**config.mk**
```make
export PLATFORM = asap7
export DESIGN_NAME = blob_bbox_tracker
export DESIGN_NICKNAME = d
export VERILOG_FILES = /design/src/rtl/blob_bbox_tracker.sv
export SDC_FILE = /design/constraint.sdc
export NUM_CORES = 1
export LEC_CHECK = 0
export BUFFER_PORTS_ARGS = -buffer_cell BUFx2_ASAP7_75t_R
export CORE_MARGIN = 2.5
export CORE_UTILIZATION = 25
export CORNER = TC
export CTS_CLUSTER_DIAMETER = 5
export DETAILED_ROUTE_END_ITERATION = 7
export PLACE_DENSITY = 0.48
export RECOVER_POWER = 50
export SLEW_MARGIN = 40
export SYNTH_ARGS = -nofsm -noshare
export SYNTH_HDL_FRONTEND = slang
export SYNTH_SLANG_ARGS = --single-unit
```
**constraint.sdc**
```tcl
# times in ps, capacitances in fF
create_clock -name clk -period 370 [get_ports clk]
set_clock_uncertainty 20 [all_clocks]
set_input_delay 18.5 -clock clk [delete_from_list [all_inputs] [get_ports clk]]
set_output_delay 18.5 -clock clk [all_outputs]
set_load 0.5 [all_outputs]
```
**src/rtl/blob_bbox_tracker.sv**
```systemverilog
// Tracks the bounding box and matched-pixel count of a red blob across each camera frame.
// Define BLOB_CENTROID_EN to also accumulate the x/y coordinate sums of matched pixels.
module blob_bbox_tracker #(
  parameter int IMG_W     = 320,
  parameter int IMG_H     = 240,
  parameter int R_MIN     = 20,
  parameter int G_MAX     = 24,
  parameter int B_MAX     = 12,
  parameter int MIN_COUNT = 64
) (
  input  logic        clk,
  input  logic        reset,
  input  logic        vsync,
  input  logic        we,
  input  logic [15:0] wData,
  output logic        frame_done,
  output logic        found,
  output logic [8:0]  x_min,
  output logic [8:0]  x_max,
  output logic [7:0]  y_min,
  output logic [7:0]  y_max,
  output logic [16:0] pix_count,
  output logic [24:0] sum_x,
  output logic [24:0] sum_y
);
  localparam logic [8:0]  X_LAST  = 9'(IMG_W - 1);
  localparam logic [8:0]  Y_END   = 9'(IMG_H);
  localparam logic [4:0]  R_LO    = 5'(R_MIN);
  localparam logic [5:0]  G_HI    = 6'(G_MAX);
  localparam logic [4:0]  B_HI    = 5'(B_MAX);
  localparam logic [16:0] CNT_MIN = 17'(MIN_COUNT);
  localparam logic [16:0] CNT_SAT = 17'd76800;

  typedef enum logic [1:0] {SYNC, ACTIVE, DRAIN, LATCH} state_t;

  state_t      state_q, state_d;
  logic        vsync_q;
  logic        skip_q, skip_d;
  logic        drain_q, drain_d;
  logic [8:0]  x_q, x_d, y_q, y_d;
  logic        s1_valid_q, s1_valid_d;
  logic [8:0]  s1_x_q, s1_x_d;
  logic [7:0]  s1_y_q, s1_y_d;
  logic [16:0] cnt_q, cnt_d;
  logic [8:0]  bx_min_q, bx_min_d, bx_max_q, bx_max_d;
  logic [7:0]  by_min_q, by_min_d, by_max_q, by_max_d;
  logic        frame_done_q, frame_done_d, found_q, found_d;
  logic [8:0]  x_min_q, x_min_d, x_max_q, x_max_d;
  logic [7:0]  y_min_q, y_min_d, y_max_q, y_max_d;
  logic [16:0] pix_count_q, pix_count_d;

  logic vsync_rise, pix_ok, pix_match, count_en, acc_clear, publish, found_now;

  assign vsync_rise = vsync & ~vsync_q;
  assign pix_ok     = we && (state_q == ACTIVE) && (y_q < Y_END);
  assign pix_match  = (wData[15:11] >= R_LO) && (wData[10:5] <= G_HI) && (wData[4:0] <= B_HI);
  assign count_en   = s1_valid_q && (cnt_q < CNT_SAT);
  assign acc_clear  = (state_q == LATCH);
  // The LATCH pass that follows SYNC only clears state; it must not publish a partial frame.
  assign publish    = acc_clear && !skip_q;
  assign found_now  = (cnt_q >= CNT_MIN);

  always_comb begin
    state_d      = state_q;
    skip_d       = skip_q;
    drain_d      = drain_q;
    x_d          = x_q;
    y_d          = y_q;
    s1_valid_d   = pix_ok && pix_match;
    s1_x_d       = x_q;
    s1_y_d       = y_q[7:0];
    cnt_d        = cnt_q;
    bx_min_d     = bx_min_q;
    bx_max_d     = bx_max_q;
    by_min_d     = by_min_q;
    by_max_d     = by_max_q;
    frame_done_d = 1'b0;
    found_d      = found_q;
    x_min_d      = x_min_q;
    x_max_d      = x_max_q;
    y_min_d      = y_min_q;
    y_max_d      = y_max_q;
    pix_count_d  = pix_count_q;

    if (pix_ok) begin
      if (x_q == X_LAST) begin
        x_d = '0;
        y_d = y_q + 9'd1;
      end else begin
        x_d = x_q + 9'd1;
      end
    end

    if (s1_valid_q) begin
      if (cnt_q == '0) begin
        bx_min_d = s1_x_q;
        bx_max_d = s1_x_q;
        by_min_d = s1_y_q;
        by_max_d = s1_y_q;
      end else begin
        if (s1_x_q < bx_min_q) bx_min_d = s1_x_q;
        if (s1_x_q > bx_max_q) bx_max_d = s1_x_q;
        if (s1_y_q < by_min_q) by_min_d = s1_y_q;
        if (s1_y_q > by_max_q) by_max_d = s1_y_q;
      end
    end
    if (count_en) cnt_d = cnt_q + 17'd1;

    if (publish) begin
      frame_done_d = 1'b1;
      found_d      = found_now;
      x_min_d      = found_now ? bx_min_q : '0;
      x_max_d      = found_now ? bx_max_q : '0;
      y_min_d      = found_now ? by_min_q : '0;
      y_max_d      = found_now ? by_max_q : '0;
      pix_count_d  = cnt_q;
    end
    if (acc_clear) begin
      cnt_d    = '0;
      bx_min_d = '0;
      bx_max_d = '0;
      by_min_d = '0;
      by_max_d = '0;
      x_d      = '0;
      y_d      = '0;
    end

    case (state_q)
      SYNC:    if (vsync_rise) begin state_d = LATCH; skip_d = 1'b1; end
      ACTIVE:  if (vsync_rise) begin state_d = DRAIN; drain_d = 1'b0; end
      DRAIN:   if (drain_q) state_d = LATCH; else drain_d = 1'b1;
      LATCH:   begin state_d = ACTIVE; skip_d = 1'b0; end
      default: state_d = SYNC;
    endcase
  end

  always_ff @(posedge clk) begin
    vsync_q <= vsync;
    if (reset) begin
      state_q      <= SYNC;
      skip_q       <= 1'b0;
      drain_q      <= 1'b0;
      x_q          <= '0;
      y_q          <= '0;
      s1_valid_q   <= 1'b0;
      s1_x_q       <= '0;
      s1_y_q       <= '0;
      cnt_q        <= '0;
      bx_min_q     <= '0;
      bx_max_q     <= '0;
      by_min_q     <= '0;
      by_max_q     <= '0;
      frame_done_q <= 1'b0;
      found_q      <= 1'b0;
      x_min_q      <= '0;
      x_max_q      <= '0;
      y_min_q      <= '0;
      y_max_q      <= '0;
      pix_count_q  <= '0;
    end else begin
      state_q      <= state_d;
      skip_q       <= skip_d;
      drain_q      <= drain_d;
      x_q          <= x_d;
      y_q          <= y_d;
      s1_valid_q   <= s1_valid_d;
      s1_x_q       <= s1_x_d;
      s1_y_q       <= s1_y_d;
      cnt_q        <= cnt_d;
      bx_min_q     <= bx_min_d;
      bx_max_q     <= bx_max_d;
      by_min_q     <= by_min_d;
      by_max_q     <= by_max_d;
      frame_done_q <= frame_done_d;
      found_q      <= found_d;
      x_min_q      <= x_min_d;
      x_max_q      <= x_max_d;
      y_min_q      <= y_min_d;
      y_max_q      <= y_max_d;
      pix_count_q  <= pix_count_d;
    end
  end

  assign frame_done = frame_done_q;
  assign found      = found_q;
  assign x_min      = x_min_q;
  assign x_max      = x_max_q;
  assign y_min      = y_min_q;
  assign y_max      = y_max_q;
  assign pix_count  = pix_count_q;

`ifdef BLOB_CENTROID_EN
  logic [24:0] acc_sx_q, acc_sx_d, acc_sy_q, acc_sy_d;
  logic [24:0] sum_x_q, sum_x_d, sum_y_q, sum_y_d;

  always_comb begin
    acc_sx_d = acc_sx_q;
    acc_sy_d = acc_sy_q;
    sum_x_d  = sum_x_q;
    sum_y_d  = sum_y_q;
    if (count_en) begin
      acc_sx_d = acc_sx_q + 25'(s1_x_q);
      acc_sy_d = acc_sy_q + 25'(s1_y_q);
    end
    if (publish) begin
      sum_x_d = acc_sx_q;
      sum_y_d = acc_sy_q;
    end
    if (acc_clear) begin
      acc_sx_d = '0;
      acc_sy_d = '0;
    end
  end

  always_ff @(posedge clk) begin
    if (reset) begin
      acc_sx_q <= '0;
      acc_sy_q <= '0;
      sum_x_q  <= '0;
      sum_y_q  <= '0;
    end else begin
      acc_sx_q <= acc_sx_d;
      acc_sy_q <= acc_sy_d;
      sum_x_q  <= sum_x_d;
      sum_y_q  <= sum_y_d;
    end
  end

  assign sum_x = sum_x_q;
  assign sum_y = sum_y_q;
`else
  assign sum_x = '0;
  assign sum_y = '0;
`endif

endmodule

```
Yosys cells after proc, flatten, opt, wreduce, memory -nomap -nowiden
Cells that the tools add are included.
{"block": "totals", "ff_bits": 145, "wordCells": 90, "input_bits": 20}
{"block": "classes", "magnitude_cmp": 10, "n_reduce_logical": 25, "mux": 22, "add_sub_neg": 3, "eq_ne": 7, "n_bitwise": 2}
{"cell": "9-bit two-way mux", "count": 7}
{"cell": "8-bit two-way mux", "count": 6}
{"cell": "9-bit by 1-bit adder with 9-bit output, second input constant", "count": 2}
{"cell": "17-bit by 1-bit adder with 17-bit output, second input constant", "count": 1}
{"cell": "17-bit by 7-bit greater-or-equal comparator with 1-bit output, second input constant", "count": 1}
{"cell": "17-bit zero test", "count": 1}
{"cell": "17-bit < comparator, second input constant", "count": 1}
{"cell": "2-bit AND reduction", "count": 7}
{"cell": "2-bit nonzero test", "count": 6}
{"cell": "9-bit == test, second input constant", "count": 1}
{"cell": "9-bit greater-than comparator", "count": 1}
{"cell": "9-bit by 8-bit < comparator with 1-bit output, second input constant", "count": 1}
{"cell": "9-bit < comparator", "count": 1}
{"cell": "8-bit greater-than comparator", "count": 1}
{"cell": "8-bit < comparator", "count": 1}
{"cell": "2-bit case mux with 4 select lines", "count": 1}
{"cell": "1-bit logical AND", "count": 7}
{"cell": "6-bit by 5-bit less-or-equal comparator with 1-bit output, second input constant", "count": 1}
{"cell": "2-bit two-way mux", "count": 3}
{"cell": "2-bit != test, second input constant", "count": 3}
{"cell": "5-bit greater-or-equal comparator, second input constant", "count": 1}
{"cell": "5-bit by 4-bit less-or-equal comparator with 1-bit output, second input constant", "count": 1}
{"cell": "2-bit == test, second input constant", "count": 2}
{"cell": "1-bit case mux with 2 select lines", "count": 2}
{"cell": "other kinds (8)", "count": 10}

Longest topological paths before layout
{"block": "logic_depth", "depth_word": 4, "mapped_depth": 9, "depth_no_buf": 7}

Least setup slack after synthesis
No wires, ideal clock.
{"block": "synth_timing", "path_type": "flip-flop to flip-flop", "from": "register x_q[7] (netlist: s1_x_d[7])", "to": "register y_q[6]", "setup_slack_ps": 33.6, "period_less_slack_ps": 336.4, "path_stages_with_launch": 8, "arrival_ps": 296.0, "path_cell_list": "DFFHQNx1 -> INVx1 -> OR3x1 -> OR4x1 -> OR4x1 -> OR3x1 -> NAND2x1 -> AND3x1"}
{"block": "synth_between", "elab_chain_cells": 2}
{"element": "start, declared", "line_no": "40", "rtl": "logic [8:0] x_q, x_d, y_q, y_d;"}
{"element": "start signal, assigned", "line_no": "143", "rtl": "x_q <= '0;"}
{"element": "start signal, assigned", "line_no": "164", "rtl": "x_q <= x_d;"}
{"element": "9-bit == test", "line_no": "86", "rtl": "if (x_q == X_LAST) begin"}
{"element": "2-bit AND reduction (no source line)"}
{"element": "end signal, assigned", "line_no": "165", "rtl": "y_q <= y_d;"}
{"element": "end, declared", "line_no": "40"}
No other way between the ends.
A chain may end at the register's enable or synchronous reset.

Final worst setup path
{"block": "layout_timing", "from": "register cnt_q[2]", "to": "register cnt_q[15]"}
{"block": "layout_between", "elab_chain_cells": 2}
{"element": "start, declared", "line_no": "44", "rtl": "logic [16:0] cnt_q, cnt_d;"}
{"element": "start signal, assigned", "line_no": "169", "rtl": "cnt_q <= cnt_d;"}
{"element": "17-bit < comparator", "line_no": "57", "rtl": "assign count_en = s1_valid_q && (cnt_q < CNT_SAT);"}
{"element": "1-bit logical AND", "line_no": "57"}
Several ways; a longest one is shown, not always the timed one.

==> results.md <==
- Post-DP HPWL: 1700 um
- WL/cell: 2.06 um
- Global routing usage on M2: 9.65%
- Crit Path Max Fanout: 5
- Int Power: roughly 790 uW
- Mapped Cells: 808
- Fin nets: 939
- Antenna Nets Post-Route: 0
- Setup TNS: 0 ps
- Synth top area share: 41.6%
- Core area: roughly 400 um^2
- H-tree levels: 4
- Post-CTS sizing: 0
- Residual DRC: 0
- Status: finished clean
- Final wirelength: 2210 um
- Setup CP Type: flop to flop
- Critical path launch point: cnt_q[2]
- Final hold violation count: 0
- CTS tree: done
- Sw Pwr: 216 uW
- Cts hold-fix bufs: 18
- Worst setup SP type: flop
- Synth warnings: 1
- TritonCTS Sinks: 145
- Seq pwr share: a little under half
- Port Buffers: 70
- Cell Area, Synth: 102 um^2
- Worst hold margin: 8.62 ps
- Root buf cell: BUFx4
- IO Pins: 123
- Hold crit path type: primary input to flop
- Power Density: roughly 8600 nW/um^2
- Vias in the first global route: around 6,300
- GR Util M3: approximately 7.6%
- Vias: 6,736
- Clock Latency Late Sink: between 80 and 90 ps
- Leak: around 120 nW
- Gr busiest metal: M2
- Grt M4 use: 1.94%
- CP endpoint kind: flop
- Tmin final: around 340 ps
- Worst VDD drop: 2980 uV
- Share of cells above drive strength 1: a little over a third
- Sequential fraction of the synthesis area: 41.6%
- RSZ-0062 raised after global routing: no
- Adder-Cell Fraction of Synth Area: 0.388%
- GPL Wtd Cong: 0.525
- Max-Cap Viols: 0
- Hold Startpoint: we
- Synthesized flop and latch total: 145
- Starting density of the core: 25.7%
- Total GRT Usage: 4.23%
- Core Util, Final: 29.6%
- Synth area leaders: DFFHQNx1, OA211x2, BUFx2, NOR2x1, INVx1
- Compound-Gate Fraction of Synth Area: 20.5%
- Most frequent cells in the layout: DFFHQNx1, INVx1, BUFx2
- Rows: 73
- Top FF cell, synth: DFFHQNx1
- Worst EP arrival: 393 ps
- Worst EP required: 421 ps
- Clock Tree Buf Depth: 2
- Post-synth ARST share: 0%
- Vias/cell: 6.26
- Most common cell after layout, fill and taps aside: DFFHQNx1
- Synthesized area per cell: around 0.13 um^2
- Slew HR: between 40 and 50%
- Area delta synth->final: 15.2%
- Largest family of logic cells by synthesized area: simple AND/OR/NAND/NOR gates
- Setup WS pre-CTS: 28.3 ps
- RR Startpoint: cnt_q[2]
- Fin. max-slew vios: 0
- Final WS setup: roughly 28 ps
- Post-Place Cells: a little over 1,000
- M3 WL: a little under 1000 um
- Worst-Margin Slew: 178 ps
- Combinational share of power: under 10%
- Clock power share: 47.9%
- Switching portion of total power: a little over a fifth
- Die X: about 25 um
- First-pass GRT wire length: 3420 um
- Die area: 633 um^2
- Die Y: 25.2 um
- Grt total ovfl: 0
- Setup violators final: 0
- Largest net degree at the start of global routing: 54
- M2 WL: 977 um
- DR iter-0 viols: approximately 140
- Cts bufs inserted: 17
- Xor/xnor share of the synthesized area: between 2 and 3%
- DR pass1 iterations: 3
- Fmax: slightly below 3 GHz
- Number of antenna diodes: 0
- Non-filler cells, final: 1,076
- Number of distinct library cells after synthesis: 41
- Post-CTS setup buffers: 0
- M4 wire length: 167 um
- Worst-path clk slew: 16 ps
- Simple-Gate Fraction of Synth Area: ~23%
- Tcrit/Tclk final: 92.3%
- Yosys top cell by area: DFFHQNx1
## power by group through the flow
stage | clock, mW | combinational [mW] | sequential (mW)
floorplan | 0 | 0.0436 | 0.490
global placement | 0 | 0.0469 | 0.490
detailed placement | 0 | 0.0471 | 0.490
CTS | 0.490 | 0.0496 | 0.475
global route | 0.505 | 0.0527 | 0.474
finish | 0.481 | 0.0485 | 0.475
## metal layers
metal | part of all wire [%] | up-vias
M1 | - | 2800
M2 | 44 | 3579
M3 | 44 | 273
M4 | 7.5 | 84
M5 | 4.2 | 0
M6 | 0 | 0
M7 | 0 | -
## cell families after synthesis
group           Yosys count
other cells               1
xor+xnor                 17
flops                   145
compound gates          171
buf+inv                 216
simple gates            255
fa+ha+maj                 3
## final cells by class
cell class	instances	area (um^2)
Clock buffer	26	5.19
Clock inverter	4	0.394
Fill cell	1856	279
Inverter	129	5.70
Multi-Input combinational cell	446	47.0
Sequential cell	145	42.3
Tap cell	146	4.26
Tie cell	50	2.19
Timing Repair Buffer	130	10.0
## worst max-delay path: stages, from the launching register on
cell and delay [ps]:
DFFHQNx1 67, OR5x1 52, AO211x2 32, OR5x1 63, OR3x1 42, XNOR2x2 32, AND2x2 19
## worst paths after layout
check | cells past startpoint | slack, ps | to
setup / recovery | 6 | 28 | cnt_q[15]
hold / removal | 5 | 9 | s1_x_d[5]
setup reg to reg | 6 | 28 | cnt_q[15]
hold reg to reg | 1 | 34 | y_q[8]
## flip-flops by register name, indices dropped and copies added (netlist names), 2 cells and up
| register | cells |
|---|---|
| cnt_q | 17 |
| state_q | 2 |
| x_max | 9 |
| bx_min_q | 9 |
| s1_x_d | 9 |
| y_q | 9 |
| x_min | 9 |
| pix_count | 17 |
| bx_max_q | 9 |
| y_min | 8 |
| y_max | 8 |
| by_max_q | 8 |
| by_min_q | 8 |
| s1_x_q | 9 |
| s1_y_q | 8 |
## stage by stage
| stage | instance area, um^2 | total power [mW] |
|---|---|---|
| after floorplan | 104 | 0.534 |
| after global placement | 110 | 0.537 |
| after detailed placement | 110 | 0.538 |
| after CTS | 117 | 1.01 |
| after global routing | 117 | 1.03 |
| final | 117 | 1.00 |
## Yosys cell counts, types with 2 or more instances
master	number
AND2x2	22
AND3x1	27
AND4x1	2
AO21x1	29
AO221x1	5
AO22x1	8
AOI211x1	2
AOI21x1	2
AOI22x1	6
BUFx2	84
BUFx6f	3
DFFHQNx1	145
INVx1	126
INVx2	2
MAJx2	3
NAND2x1	53
NOR2x1	64
OA211x2	53
OA21x2	41
OA221x2	8
OA222x2	2
OA31x2	4
OAI21x1	7
OR2x2	9
OR3x1	60
OR4x1	9
OR5x1	3
XNOR2x2	10
XOR2x2	7
Note: power is estimated with default switching activity, not from simulation.
